File: src/rtl/nand_logic_unit.sv
// nand_logic_unit
//   Registered, WIDTH-lane two-input logic unit. Every function is a fixed
//   network of nand_gate cells; the op select picks one network output per
//   lane. A one-deep valid/ready register holds the result with the op and
//   operands that produced it. A built-in sweep mode replays the full
//   two-input truth table of all eight ops (32 results) through the same
//   output register, stalling under backpressure.
//
// Ports
//   clk, rst        rising-edge clock, synchronous active-high reset
//   in_valid/ready  external operand handshake (in_ready is combinational)
//   op, a, b        operation select and operands
//   sweep_start     one-cycle request to start the truth-table sweep
//   sweep_busy      sweep in progress
//   sweep_done      one-cycle pulse after the last sweep result is loaded
//   out_valid/ready result handshake
//   y, out_op, out_a, out_b  result and the op/operands that produced it
//
// Op encoding: 0 NAND, 1 AND, 2 OR, 3 NOR, 4 XOR, 5 XNOR, 6 NOT a, 7 BUF a

module nand_gate (
  input  logic a,
  input  logic b,
  output logic y
);
  assign y = ~(a & b);
endmodule

module nand_logic_unit #(
  parameter int unsigned WIDTH = 4
) (
  input  logic             clk,
  input  logic             rst,
  input  logic             in_valid,
  output logic             in_ready,
  input  logic [2:0]       op,
  input  logic [WIDTH-1:0] a,
  input  logic [WIDTH-1:0] b,
  input  logic             sweep_start,
  output logic             sweep_busy,
  output logic             sweep_done,
  output logic             out_valid,
  input  logic             out_ready,
  output logic [WIDTH-1:0] y,
  output logic [2:0]       out_op,
  output logic [WIDTH-1:0] out_a,
  output logic [WIDTH-1:0] out_b
);

  typedef enum logic [1:0] {
    IDLE,
    SWEEP,
    DONE
  } state_t;

  state_t     state;
  logic [4:0] cnt;

  logic             load_ok;
  logic             src_valid;
  logic             load;
  logic [2:0]       src_op;
  logic [WIDTH-1:0] src_a;
  logic [WIDTH-1:0] src_b;
  logic [WIDTH-1:0] result;

  logic [WIDTH-1:0] f_nand, f_and, f_or, f_nor;
  logic [WIDTH-1:0] f_xor, f_xnor, f_not, f_buf;

  assign load_ok  = ~out_valid | out_ready;
  assign in_ready = (state == IDLE) & ~sweep_start & load_ok;

  // Source select: in SWEEP the counter drives op/a/b and is always valid;
  // in IDLE a simultaneous sweep_start blocks external operands.
  always_comb begin
    src_valid = 1'b0;
    src_op    = op;
    src_a     = a;
    src_b     = b;
    if (state == SWEEP) begin
      src_valid = 1'b1;
      src_op    = cnt[4:2];
      src_a     = {WIDTH{cnt[1]}};
      src_b     = {WIDTH{cnt[0]}};
    end else if (state == IDLE) begin
      src_valid = in_valid & ~sweep_start;
    end
  end

  assign load = src_valid & load_ok;

  // Per-lane NAND networks
  for (genvar i = 0; i < WIDTH; i++) begin : g_lane
    logic na, nb, t1, t2;

    nand_gate u_nab  (.a(src_a[i]),  .b(src_b[i]),  .y(f_nand[i]));
    nand_gate u_and  (.a(f_nand[i]), .b(f_nand[i]), .y(f_and[i]));
    nand_gate u_na   (.a(src_a[i]),  .b(src_a[i]),  .y(na));
    nand_gate u_nb   (.a(src_b[i]),  .b(src_b[i]),  .y(nb));
    nand_gate u_or   (.a(na),        .b(nb),        .y(f_or[i]));
    nand_gate u_nor  (.a(f_or[i]),   .b(f_or[i]),   .y(f_nor[i]));
    // Classic four-NAND XOR sharing the a-nand-b term
    nand_gate u_t1   (.a(src_a[i]),  .b(f_nand[i]), .y(t1));
    nand_gate u_t2   (.a(src_b[i]),  .b(f_nand[i]), .y(t2));
    nand_gate u_xor  (.a(t1),        .b(t2),        .y(f_xor[i]));
    nand_gate u_xnor (.a(f_xor[i]),  .b(f_xor[i]),  .y(f_xnor[i]));
    nand_gate u_buf  (.a(na),        .b(na),        .y(f_buf[i]));
    assign f_not[i] = na;
  end

  always_comb begin
    result = '0;
    unique case (src_op)
      3'd0: result = f_nand;
      3'd1: result = f_and;
      3'd2: result = f_or;
      3'd3: result = f_nor;
      3'd4: result = f_xor;
      3'd5: result = f_xnor;
      3'd6: result = f_not;
      3'd7: result = f_buf;
      default: result = '0;
    endcase
  end

  always_ff @(posedge clk) begin
    if (rst) begin
      state      <= IDLE;
      cnt        <= '0;
      sweep_busy <= 1'b0;
      sweep_done <= 1'b0;
      out_valid  <= 1'b0;
      y          <= '0;
      out_op     <= '0;
      out_a      <= '0;
      out_b      <= '0;
    end else begin
      // Output register
      if (load) begin
        out_valid <= 1'b1;
        y         <= result;
        out_op    <= src_op;
        out_a     <= src_a;
        out_b     <= src_b;
      end else if (out_ready) begin
        out_valid <= 1'b0;
      end

      // Sequencer
      unique case (state)
        IDLE: begin
          sweep_done <= 1'b0;
          if (sweep_start) begin
            state      <= SWEEP;
            cnt        <= '0;
            sweep_busy <= 1'b1;
          end
        end
        SWEEP: begin
          if (load) begin
            if (cnt == 5'd31) begin
              state      <= DONE;
              sweep_busy <= 1'b0;
              sweep_done <= 1'b1;
              cnt        <= '0;
            end else begin
              cnt <= cnt + 5'd1;
            end
          end
        end
        DONE: begin
          state      <= IDLE;
          sweep_done <= 1'b0;
        end
        default: begin
          state      <= IDLE;
          sweep_busy <= 1'b0;
          sweep_done <= 1'b0;
        end
      endcase
    end
  end

endmodule
File: config.mk
export PLATFORM = ihp-sg13g2
export DESIGN_NAME = nand_logic_unit
export DESIGN_NICKNAME = d
export VERILOG_FILES = /design/src/rtl/nand_logic_unit.sv
export SDC_FILE = /design/constraint.sdc
export NUM_CORES = 1
export LEC_CHECK = 0
export ABC_AREA = 1
export BUFFER_PORTS_ARGS = -buffer_cell sg13g2_buf_1
export CORE_MARGIN = 20
export CORE_UTILIZATION = 25
export DETAILED_ROUTE_END_ITERATION = 6
export HOLD_SLACK_MARGIN = 0.1
export PLACE_DENSITY_LB_ADDON = 0.2
export SLEW_MARGIN = 5
export SYNTH_ARGS = -nofsm -noshare
export SYNTH_HDL_FRONTEND = slang
export SYNTH_HIERARCHICAL = 1
export SYNTH_SLANG_ARGS = --single-unit
File: constraint.sdc
create_clock -name clk -period 2 [get_ports clk]
set_input_delay 0.4 -clock clk [delete_from_list [all_inputs] [get_ports clk]]
set_output_delay 0.4 -clock clk [all_outputs]
set_load 0.05 [all_outputs]
* Word-level counts from Yosys, hierarchy flattened
Cells that the tools add are included.
Storage, ports and cells: register bits after elaboration 25, bits of input ports 16, logic and storage cells 109
Operators by class: $add $sub $neg 1, equal/unequal tests 13, mux-type cells 20, bitwise operators 57, reduce and logical (&&, ||, !) cells 9
Operator list (number):
- 1-bit NOT | 32
- 4-bit one-hot mux with 8 select lines | 1
- 1-bit bitwise AND | 24
- 5-bit two-way mux | 3
- 3-bit equality test (second input constant) | 4
- 5-bit one-hot mux with 2 select lines | 1
- 4-bit two-way mux | 2
- 1-bit two-way mux | 7
- 3-bit by 2-bit equality test with 1-bit output (second input constant) | 2
- 2-bit two-way mux | 3
- 3-bit AND reduction | 2
- 5-bit by 1-bit adder with 5-bit output (second input constant) | 1
- 5-bit equality test (second input constant) | 1
- 2-bit inequality test (second input constant) | 2
- 2-bit one-hot mux with 2 select lines | 1
- 4-bit AND reduction | 1
- 2-bit nonzero test | 2
- 3-bit by 1-bit equality test with 1-bit output (second input constant) | 1
- 3-bit logical NOT | 1
- 3-bit two-way mux | 1
- 1-bit one-hot mux with 3 select lines | 1
- 2-bit by 1-bit equality test with 1-bit output (second input constant) | 1
- 2-bit equality test (second input constant) | 1
- 2-bit logical NOT | 1
- other kinds (4) | 4

* Longest topological paths before layout
Gate-level depths: netlist (run 1).
depth after elaboration 9, mapped depth 15

* Modules after synthesis
Netlist (run 1), hierarchy kept.
By module, submodules not included:
- nand_logic_unit | instances 1, cells an instance 247, area each 3066.3 um2, seq. area each 1224.7 um2
- nand_gate | instances 44, cells an instance 1, area each 10.9 um2, seq. area each 0.0 um2

* Least setup slack after synthesis (run 1)
OpenSTA, ideal clock, no wires.
kind register to register, from register state[0], to register y[1], arrival time 1337 ps, data required time 1880 ps, setup slack 544 ps, cell stages (with the launch flop) 15, clock period less this slack 1456 ps, cell sequence dfrbpq_1 inv_4 nor2_2 nand2_1 o21ai_1 nand2_2 nand2_2 nand2_2 nand2_2 inv_1 nor3_1 nor2_2 nand3_1 nor2b_1 nor2b_1
On the way: longest elaborated chain between the ends 9
RTL lines:
- from (decl) | RTL line 56 | state_t state;
- from (signal assigned) | RTL line 128 | state <= IDLE;
- from (signal assigned) | RTL line 154 | state <= SWEEP;
- from (signal assigned) | RTL line 162 | state <= DONE;
- 2-bit by 1-bit equality test with 1-bit output | RTL line 80 | if (state == SWEEP) begin
- 4-bit two-way mux | RTL line 80
- via src_a[1] | RTL line 63 | logic [WIDTH-1:0] src_a;
- 1-bit bitwise AND | RTL line 26 | assign y = ~(a & b);
- 1-bit NOT | RTL line 26
- via f_nand[1] | RTL line 67 | logic [WIDTH-1:0] f_nand, f_and, f_or, f_nor;
- 1-bit bitwise AND | RTL line 26
- 1-bit NOT | RTL line 26
- via g_lane[1].t2 | RTL line 94 | logic na, nb, t1, t2;
- 1-bit bitwise AND | RTL line 26
- 1-bit NOT | RTL line 26
- via f_xor[1] | RTL line 68 | logic [WIDTH-1:0] f_xor, f_xnor, f_not, f_buf;
- 4-bit one-hot mux with 8 select lines | RTL line 113 | unique case (src_op)
- to (signal assigned) | RTL line 141 | y <= result;
- to (decl) | RTL line 44 | output logic [WIDTH-1:0] y,
The timed path passes the listed nets, and every way through them passes these cells. A chain may end at the register's enable or synchronous reset.

* Final worst setup path (run 1)
from register state[0], to register y[0]
On the way: longest elaborated chain between the ends 9
RTL lines (RTL line):
- 2-bit by 1-bit equality test with 1-bit output | 80
- 4-bit two-way mux | 80
- via src_a[0] | 63
- 1-bit bitwise AND | 26
- 1-bit NOT | 26
- via f_nand[0] | 67
- 1-bit bitwise AND | 26
- 1-bit NOT | 26
- via g_lane[0].t2 | 94
- 1-bit bitwise AND | 26
- 1-bit NOT | 26
- via f_xor[0] | 68
- 4-bit one-hot mux with 8 select lines | 113
The timed path passes the listed nets, and every way through them passes these cells.

==> results of run 1 <==
[synthesized netlist by cell type]
cell type,count
nand2_1,28
a22oi_1,1
a21o_1,1
tiehi,1
nor3_1,15
inv_4,2
o21ai_1,18
nand2_2,52
nor2_2,5
nand4_1,1
nand3b_1,1
inv_2,2
nand2b_1,2
nand3_1,14
buf_4,3
and2_1,1
a221oi_1,1
dfrbpq_1,25
nor2_1,19
a21oi_1,27
nor2b_1,22
buf_1,2
inv_1,46
buf_8,2
[kinds of logic after synthesis]
logic type	Yosys count	share of synthesized area, %
other	1	0.205
buffers and inverters	57	11.1
AO/OA/AOI/OAI	48	12.6
AND/OR/NAND/NOR	160	41.6
flip-flops	25	34.5
[power breakdown]
group	switching [mW]	internal, mW
logic	0.636	0.286
clock network	0.125	0.0974
registers	0.0395	0.824
[how the worst max path moves through the flow]
stage                                      from                end  slack [ps]  depth (start not counted)
final                     state[0]$_SDFFE_PP0P_  y[0]$_SDFFE_PP0P_         260                         14
after global routing      state[0]$_SDFFE_PP0P_  y[0]$_SDFFE_PP0P_          90                         14
after CTS                 state[0]$_SDFFE_PP0P_  y[0]$_SDFFE_PP0P_         250                         14
after detailed placement                   a[0]  y[0]$_SDFFE_PP0P_         270                         13
after global placement                     a[0]  y[0]$_SDFFE_PP0P_         280                         13
after floorplan           state[0]$_SDFFE_PP0P_  y[1]$_SDFFE_PP0P_         540                         14
[layer usage]
layer	vias up	routed length, um
Metal5	-	0
Metal4	0	48
Metal3	10	3560
Metal2	819	3770
Metal1	1052	-
[state kept, by name (all words and copies together) (netlist names)]
register and count:
out_op 3, sweep_busy 1, out_a 4, y 4, out_valid 1, cnt 5, out_b 4, sweep_done 1
state 2
[placed cells by master, fill, tap and decap left out, types with 5 or more instances in the layout]
cell type / count
buf_1: 48
nor2_1: 19
buf_4: 5
nor2_2: 5
dfrbpq_1: 25
tiehi: 25
inv_1: 49
a21oi_1: 27
nor2b_1: 22
nand3_1: 14
nand2_1: 28
o21ai_1: 18
nor3_1: 15
nand2_2: 52
[stage by stage]
step           total power [mW]  hold slack (ps)  util [%]
3_5_place_dp               1.81              277      29.5
6_report                   2.01              288      30.1
2_1_floorplan              1.63              276         -
5_1_grt                    2.15              305      30.1
3_3_place_gp               1.81              276      29.5
4_1_cts                    2.04              293      30.1
[critical path, stage by stage (launching register included)]
cell and delay [ps]:
dfrbpq_1 250, inv_4 50, nor2_2 30, buf_1 150, o21ai_1 410, nand2_2 210
nand2_2 70, nand2_2 80, nand2_2 40, inv_1 30, nor3_1 100, nor2_1 60
nand3_1 40, nor2b_1 40, nor2b_1 50
[area by class of cell]
cell class	instances	area share, %
inverter	50	7.08
multi-input combinational	208	47.4
tie	25	4.48
clock inverter	3	0.403
timing repair buffer	48	8.60
clock buffer	5	1.79
sequential	25	30.2
==> flow_summary_export.csv, run 1 <==
group,metric,value,unit
clock_tree,clockBufferDepth,2,
placement,gp_congestion,0.508,
synthesis,synth_top_area_share,34.5,%
hold_path,hp-class,"flop to flop",
run,cap_violations,0,
placement,dp_hpwl,6070,um
clock_tree,cts_resized,0,
sta,fmax,574,MHz
clock_tree,cts_tree,"done",
final_layout,antenna_cells,0,
run_status,outcome,"finished, final reports clean",
final_layout,final_cell_area,4050,um^2
placement,dp_cells,356,
setup_path,cp.required,2090,ps
route,vias,1881,
setup_path,reg2reg_setup_slack,260,ps
floorplan,die_height,159,um
floorplan,rows,30,
placement,dpl_worst_slack,274,ps
sta,rsz0062_at_grt,"false",
setup_path,reg2regPathDepth,14,
setup_path,critical_path_class,"flop to flop",
final_layout,fill_cells,974,
route,viasPerCell,5.17,
route,dr.pass1.iters,4,
clock_tree,cts-root-buf,"buf_4",
sta,tns,0,ps
sta,min_period,1740,ps
setup_path,crit_fanout,8,
floorplan,pin_count,35,
synthesis,yosysTopAreaCell,"dfrbpq_1",
route,antenna_left,0,
clock_tree,insertion_delay,200,ps
route,routed_wl,7380,um
global_route,antenna_found_initial,0,
route,wl_per_cell,20.3,um
clock_tree,clock-sinks,25,
floorplan,die-area,25300,um^2
pwr,vdd_ir_drop_max,10.2,mV
synthesis,synth_warnings,47,
clock_tree,cts_hold_buf,0,
placement,placed_cell_area,3960,um^2
final_layout,syn_to_final_growth,14.3,%
setup_path,reg2reg_to,"y[0]$_SDFFE_PP0P_",
setup_path,endpoint_kind,"flop",
global_route,grt_pass1_wl,11700,um
final_layout,final-seq-area,1220,um^2
synthesis,ys_types,24,
clock_tree,cts_buffers,5,
global_route,grt_use_metal3,7.00,%
sta,finalCritPeriodShare,87.1,%
sta,hold_viol_final,0,
global_route,grt_max_degree,9,
floorplan,nWellTaps,0,
setup_path,arrival,1830,ps
synthesis,synthCells,291,
final_layout,nets,379,
setup_path,rr_startpoint,"state[0]$_SDFFE_PP0P_",
floorplan,initial_core_util,26.4,%
route,drc,0,
global_route,top_usage_layer,"Metal2",
clock_tree,cts-htree-levels,2,
floorplan,chipWidth,159,um
synthesis,synth_seq_cells,25,
pwr,cellPowerDensity,496,nW/um^2
sta,slew_headroom,81.8,%
global_route,grt_util_all_layers,4.06,%
global_route,gr-total-overflow,0,
sta,fin_ws,258,ps
clock_tree,cts_setup_buffers,0,
floorplan,core_area,13400,um^2
setup_path,worstSetupStartpointType,"flop",
global_route,use_metal2,9.49,%
sta,slew_viol_final,0,
global_route,grt_pass1_vias,1974,
synthesis,synth.area.top_cells,"dfrbpq_1 (35%), nand2_2 (16%), inv_1 (7.1%), a21oi_1 (6.9%), nand2_1 (5.7%)",
hold_path,hold_start,"out_a[1]$_SDFFE_PP0P_",
final_layout,final_cells,364,
sta,skew,10.5,ps
sta,worst_slew_pin_slew,458,ps
global_route,gr-usage-metal4,0,%
synthesis,ys_seq_area_share,34.5,%
final_layout,multi_input_area,1920,um^2
sta,setup_viol,0,
hold_path,whs_path_depth,2,
clock_tree,cts.clk_slew.worst_paths,60,ps
placement,io_buffers,34,
sta,drv_fanout,0,
synthesis,syn_area,3550,um^2
route,drtIter0Drc,90,
synthesis,synth.avg_cell_area,12.2,um^2
pwr,p_leak,591,nW
final_layout,drive_gt1_share,18.1,%
hold_path,holdPathEnd,"out_a[1]$_SDFFE_PP0P_",
No activity file was read; power rests on OpenSTA's default activity.
==> run 2, diff against run 1 <==
clock period = 2.15 ns   (was 2 ns; I/O delays follow)
==> run 2 against run 1 <==
Effect of this change:
- combinational power down 7.7%
- die area is the same
- global-route usage rose by 0.081 points
- clock power shrank 9.4%
- sequential share of layout area increased by 0.095 points
- clock skew decreased by 2.8 ps
- critical endpoint unchanged
- largest power group unchanged
==> flow_summary_export.csv, run 2 (synthesis results as in run 1) <==
group,metric,value,unit
route,vias,1881,
sta,rsz0062_at_grt,"false",
clock_tree,cts_tree,"done",
global_route,gr-total-overflow,0,
floorplan,die-area,25300,um^2
clock_tree,clockBufferDepth,2,
setup_path,crit_fanout,8,
global_route,grt_pass1_wl,12000,um
sta,setup_viol,0,
floorplan,die_height,159,um
placement,gp_congestion,0.506,
setup_path,worstSetupStartpointType,"flop",
clock_tree,cts-htree-levels,2,
floorplan,rows,30,
final_layout,fill_cells,978,
placement,io_buffers,34,
setup_path,reg2regPathDepth,14,
sta,holdWs,286,ps
setup_path,endpoint_kind,"flop",
clock_tree,clock-sinks,25,
final_layout,antenna_cells,0,
sta,tns,0,ps
setup_path,reg2reg_to,"y[0]$_SDFFE_PP0P_",
sta,drv_fanout,0,
final_layout,largest-register,"cnt",
global_route,grt_max_degree,9,
route,wl_per_cell,20.3,um
global_route,grt_util_all_layers,4.14,%
clock_tree,cts_buffers,5,
setup_path,reg2reg_setup_slack,450,ps
sta,hold_viol_final,0,
pwr,total_power,1.86,mW
sta,skew,7.74,ps
floorplan,pin_count,35,
floorplan,chipWidth,159,um
sta,finalCritPeriodShare,79.0,%
clock_tree,insertion_delay,200,ps
route,drtIter0Drc,80,
route,dr.pass1.iters,4,
floorplan,initial_core_util,26.4,%
sta,min_period,1700,ps
clock_tree,cts.clk_slew.worst_paths,60,ps
pwr,p_switching,0.734,mW
pwr,vdd_ir_drop_max,5.82,mV
sta,worst_slew_pin_slew,407,ps
route,drc,0,
route,antenna_left,0,
setup_path,arrival,1780,ps
pwr,p_leak,591,nW
setup_path,crit_start,"state[0]$_SDFFE_PP0P_",
setup_path,critical_path_class,"flop to flop",
global_route,grt_pass1_vias,2017,
final_layout,syn_to_final_growth,13.9,%
clock_tree,cts_resized,0,
hold_path,hp-class,"flop to flop",
final_layout,nets,377,
setup_path,endpoint,"y[0]$_SDFFE_PP0P_",
final_layout,final_cell_mix,"nand2_2 (52), inv_1 (49), buf_1 (45)",
sta,slew_viol_final,0,
clock_tree,cts_hold_buf,0,
run_status,outcome,"finished, final reports clean",
sta,fmax,589,MHz
route,routed_wl,7360,um
final_layout,final_common_cell,"nand2_2",
run,cap_violations,0,
global_route,antenna_found_initial,0,
placement,dp_hpwl,6050,um
pwr,swShare,39.6,%
floorplan,core_area,13400,um^2
clock_tree,cts-root-buf,"buf_4",
sta,slew_headroom,83.8,%
setup_path,cp.required,2230,ps
final_layout,largest_reg_flops,5,
pwr,intPower,1.12,mW
route,viasPerCell,5.20,
pwr,combPwrFrac,45.8,%
final_layout,drive_gt1_share,18.5,%
setup_path,rr_startpoint,"state[0]$_SDFFE_PP0P_",
pwr,clkPwrFrac,10.9,%
pwr,pwr-share-seq,43.3,%
pwr,cellPowerDensity,460,nW/um^2
floorplan,nWellTaps,0,
clock_tree,cts_setup_buffers,0,
[run 2: changes by cell type in the layout (fill, tap and decap cells not counted)]
cell,change
buf_1,-3
buf_2,+1
[run 2: power by group through the flow]
stage	clock [mW]	sequential, mW	combinational [mW]
floorplan	0	0.954	0.560
global placement	0	0.813	0.861
detailed placement	0	0.815	0.862
CTS	0.218	0.805	0.866
global route	0.232	0.810	0.957
finish	0.202	0.804	0.851
[run 2: worst min-delay path by stage]
stage                      startpoint                     end  slack [ps]  cells past startpoint
2_1_floorplan     cnt[1]$_SDFFE_PP0P_     cnt[1]$_SDFFE_PP0P_         280                      2
3_3_place_gp   out_op[2]$_SDFFE_PP0P_  out_op[2]$_SDFFE_PP0P_         280                      2
3_5_place_dp    out_b[1]$_SDFFE_PP0P_   out_b[1]$_SDFFE_PP0P_         280                      2
4_1_cts         out_b[0]$_SDFFE_PP0P_   out_b[0]$_SDFFE_PP0P_         290                      2
5_1_grt         out_b[3]$_SDFFE_PP0P_   out_b[3]$_SDFFE_PP0P_         310                      2
6_report        out_b[0]$_SDFFE_PP0P_   out_b[0]$_SDFFE_PP0P_         290                      2
[run 2: critical path, stage by stage, from the launching register on]
cell      delay [ps]
dfrbpq_1         250
inv_4             50
nor2_2            30
buf_1            150
o21ai_1          370
nand2_2          210
nand2_2           70
nand2_2           80
nand2_2           40
inv_1             30
nor3_1           100
nor2_1            60
nand3_1           40
nor2b_1           40
nor2b_1           50
[run 2: cell type report]
type                            count  area (um^2)  area share (%)
Tie cell                           25          181            4.49
Timing Repair Buffer               46          336            8.31
Multi-Input combinational cell    208         1920            47.6
Clock inverter                      3         16.3           0.404
Inverter                           50          287            7.10
Clock buffer                        5         72.6            1.80
Sequential cell                    25         1220            30.3
[run 2: metrics by stage]
stage	utilization, %	std cells	instance area, um^2	worst slack [ps]
after floorplan	-	315	3720	694
after global placement	29.4	354	3950	428
after detailed placement	29.4	354	3950	390
after CTS	30.0	362	4040	387
after global routing	30.0	362	4040	215
final	30.0	362	4040	452
[run 2: per-layer routing]
metal / part of all wire [%] / routed length (um) / track usage (%)
Metal5: 0 / 0 / 0
Metal4: 3.1 / 227 / 0
Metal3: 47 / 3460 / 7.14
Metal2: 50 / 3670 / 9.68
==> run 3, diff against run 2 <==
ABC_AREA = 0   (was 1)
clock period = 1.5 ns   (was 2.15 ns; I/O delays follow)
==> run 3 against run 2 <==
Effect of this change:
- via count up 2.1%
- largest cell class unchanged
- cell count shrank 6.4%
- critical path type unchanged
- worst setup slack got worse by 360 ps
==> flow_summary_export.csv, run 3 <==
group,metric,value,unit
run_status,outcome,"finished, final reports clean",
pwr,vdd_ir_drop_max,6.42,mV
pwr,combPwrFrac,33.7,%
synthesis,synth.avg_cell_area,14.0,um^2
final_layout,antenna_cells,0,
clock_tree,insertion_delay,200,ps
setup_path,endpoint,"y[1]$_SDFFE_PP0P_",
final_layout,drive_gt1_share,20.4,%
sta,slew_viol_final,0,
route,antenna_left,0,
route,wl_metal4,171,um
floorplan,core_area,13600,um^2
final_layout,largest-register,"cnt",
sta,worst_slew_pin_slew,332,ps
setup_path,crit_start,"state[1]$_SDFFE_PP0P_",
setup_path,crit_fanout,8,
global_route,antenna_found_initial,0,
floorplan,nWellTaps,0,
route,dr.pass1.iters,4,
pwr,p_leak,592,nW
route,wl_metal2,3970,um
pwr,clkPwrFrac,14.5,%
clock_tree,clockBufferDepth,2,
final_layout,final_core_util,30.9,%
global_route,grt_pass1_wl,12300,um
run,cap_violations,0,
final_layout,largest_reg_flops,5,
pwr,intPower,1.37,mW
final_layout,syn_to_final_growth,16.6,%
setup_path,endpoint_kind,"flop",
placement,placed_cell_area,4030,um^2
route,wl_per_cell,23.2,um
floorplan,rows,30,
synthesis,ys_types,30,
placement,dp_hpwl,6220,um
final_layout,nets,354,
global_route,grt_pass1_vias,1942,
setup_path,reg2reg_to,"y[1]$_SDFFE_PP0P_",
synthesis,synthCells,257,
sta,tns,0,ps
clock_tree,cts-root-buf,"buf_4",
pwr,pwr-share-seq,51.8,%
global_route,grt_max_degree,9,
setup_path,critical_path_class,"flop to flop",
floorplan,initial_core_util,26.5,%
sta,min_period,1410,ps
setup_path,reg2reg_setup_slack,90,ps
route,wl_metal3,3730,um
final_layout,final_common_cell,"buf_1",
synthesis,yosys.cell_count.top_type,"nand2_2",
sta,holdWs,289,ps
synthesis,ys_seq_area_share,34.1,%
floorplan,die-area,25600,um^2
setup_path,rr_startpoint,"state[1]$_SDFFE_PP0P_",
synthesis,synth_top_area_share,34.1,%
synthesis,synth.top_cells.by_count,"nand2_2 (44), nor2_1 (35), dfrbpq_1 (25), nor3_1 (16)",
global_route,grt_util_all_layers,4.19,%
sta,skew,3.23,ps
route,routed_wl,7870,um
route,drtIter0Drc,69,
route,vias,1920,
synthesis,yosysTopAreaCell,"dfrbpq_1",
sta,hold_viol_final,0,
setup_path,arrival,1490,ps
pwr,p_switching,0.610,mW
global_route,gr-total-overflow,0,
final_layout,final_cell_area,4190,um^2
setup_path,cp.required,1580,ps
final_layout,fill_cells,961,
sta,setup_viol,0,
synthesis,synth_flop_cell,"dfrbpq_1",
hold_path,hp-class,"flop to flop",
pwr,swShare,30.9,%
final_layout,multi_input_area,2170,um^2
route,drc,0,
setup_path,worstSetupStartpointType,"flop",
hold_path,hold_start,"sweep_done$_SDFFE_PP0P_",
sta,slew_headroom,86.8,%
final_layout,final-seq-area,1230,um^2
clock_tree,cts-htree-levels,2,
synthesis,synth_warnings,47,
pwr,cellPowerDensity,472,nW/um^2
floorplan,chipWidth,160,um
placement,io_buffers,34,
clock_tree,cts_buffers,5,
sta,finalCritPeriodShare,93.9,%
placement,gp_congestion,0.480,
synthesis,syn_area,3590,um^2
sta,fmax,710,MHz
synthesis,synth_seq_cells,25,
floorplan,die_height,160,um
clock_tree,cts.clk_slew.worst_paths,50,ps
clock_tree,clock-sinks,25,
floorplan,pin_count,35,
route,viasPerCell,5.66,
sta,drv_fanout,0,
final_layout,final_cell_mix,"buf_1 (59), nand2_2 (44), nor2_1 (35)",
clock_tree,cts_tree,"done",
setup_path,reg2regPathDepth,11,
clock_tree,cts_hold_buf,0,
synthesis,synth.area.top_cells,"dfrbpq_1 (34%), nand2_2 (13%), nor2_1 (7.1%), mux2_1 (7.1%), nor3_1 (4.0%)",
run 3: cell types whose count changed after synthesis, sizes merged, moves of 8 or more:
cell / previous run / this run
nor2b: 22 / 8
a21oi: 27 / 13
a22oi: 1 / 9
mux2: 0 / 15
nand2: 80 / 55
inv: 50 / 8
nor2: 24 / 35
a21o: 1 / 10
run 3: power by group through the flow:
stage                     combinational, mW  clock, mW  sequential, mW
after global placement                0.658          0            1.04
after CTS                             0.660      0.306            1.02
after floorplan                       0.413          0            1.14
final                                 0.666      0.286            1.02
after detailed placement              0.657          0            1.04
after global routing                  0.729      0.326            1.03
run 3: worst min-delay path by stage:
stage,to,slack [ps],depth (start not counted)
floorplan,cnt[1]$_SDFFE_PP0P_,320,2
CTS,sweep_done$_SDFFE_PP0P_,300,2
finish,sweep_done$_SDFFE_PP0P_,290,2
detailed placement,sweep_done$_SDFFE_PP0P_,280,2
global placement,sweep_done$_SDFFE_PP0P_,280,2
global route,sweep_done$_SDFFE_PP0P_,320,2
run 3: layer usage:
layer / global-route usage (%) / up-vias / share of wire, %
Metal2: 9.58 / 853 / 50
Metal4: 0.159 / 0 / 2.2
Metal5: 0 / - / 0
Metal1: - / 1030 / -
Metal3: 7.29 / 37 / 47
run 3: cells by family (layout without fill, tap and decap cells):
family          count (synthesis)  after routing  share of synthesized area (%)
simple gates                  146            146                           38.0
compound gates                 49             49                           14.3
flops                          25             25                           34.1
buf+inv                        21             79                           5.76
mux                            15             15                           7.63
other cells                     1             25                          0.202
run 3: stage by stage:
stage          cells  setup WS (ps)  power, mW
3_5_place_dp     324           8.57       1.69
4_1_cts          332           9.09       1.99
3_3_place_gp     324           60.9       1.69
6_report         339           91.1       1.98
5_1_grt          339          -5.64       2.08
2_1_floorplan    281           16.8       1.56
run 3: layout make-up:
type                    count  area share (%)
clock inverters             3           0.390
clock buffers               5            1.73
multi-input cells         210            51.9
flip-flops and latches     25            29.3
repair buffers             63            11.2
tie cells                  25            4.33
inverters                   8            1.04
run 3: repair_timing:
item | 4_1_cts | 5_1_grt
setup buffers | 0 | 7
pin swaps | 0 | 3
resized for setup | 1 | 7
endpoints found under the setup margin | 1 | 4
run 3: critical path, cell delays in order (launching register included):
cell and delay (ps):
dfrbpq_2 200, nand2b_2 120, buf_4 110, a21o_2 180, nand2_2 70, buf_1 80
buf_1 100, nand2_2 60, mux2_1 110, nand3b_1 50, and4_1 160, a21oi_1 60
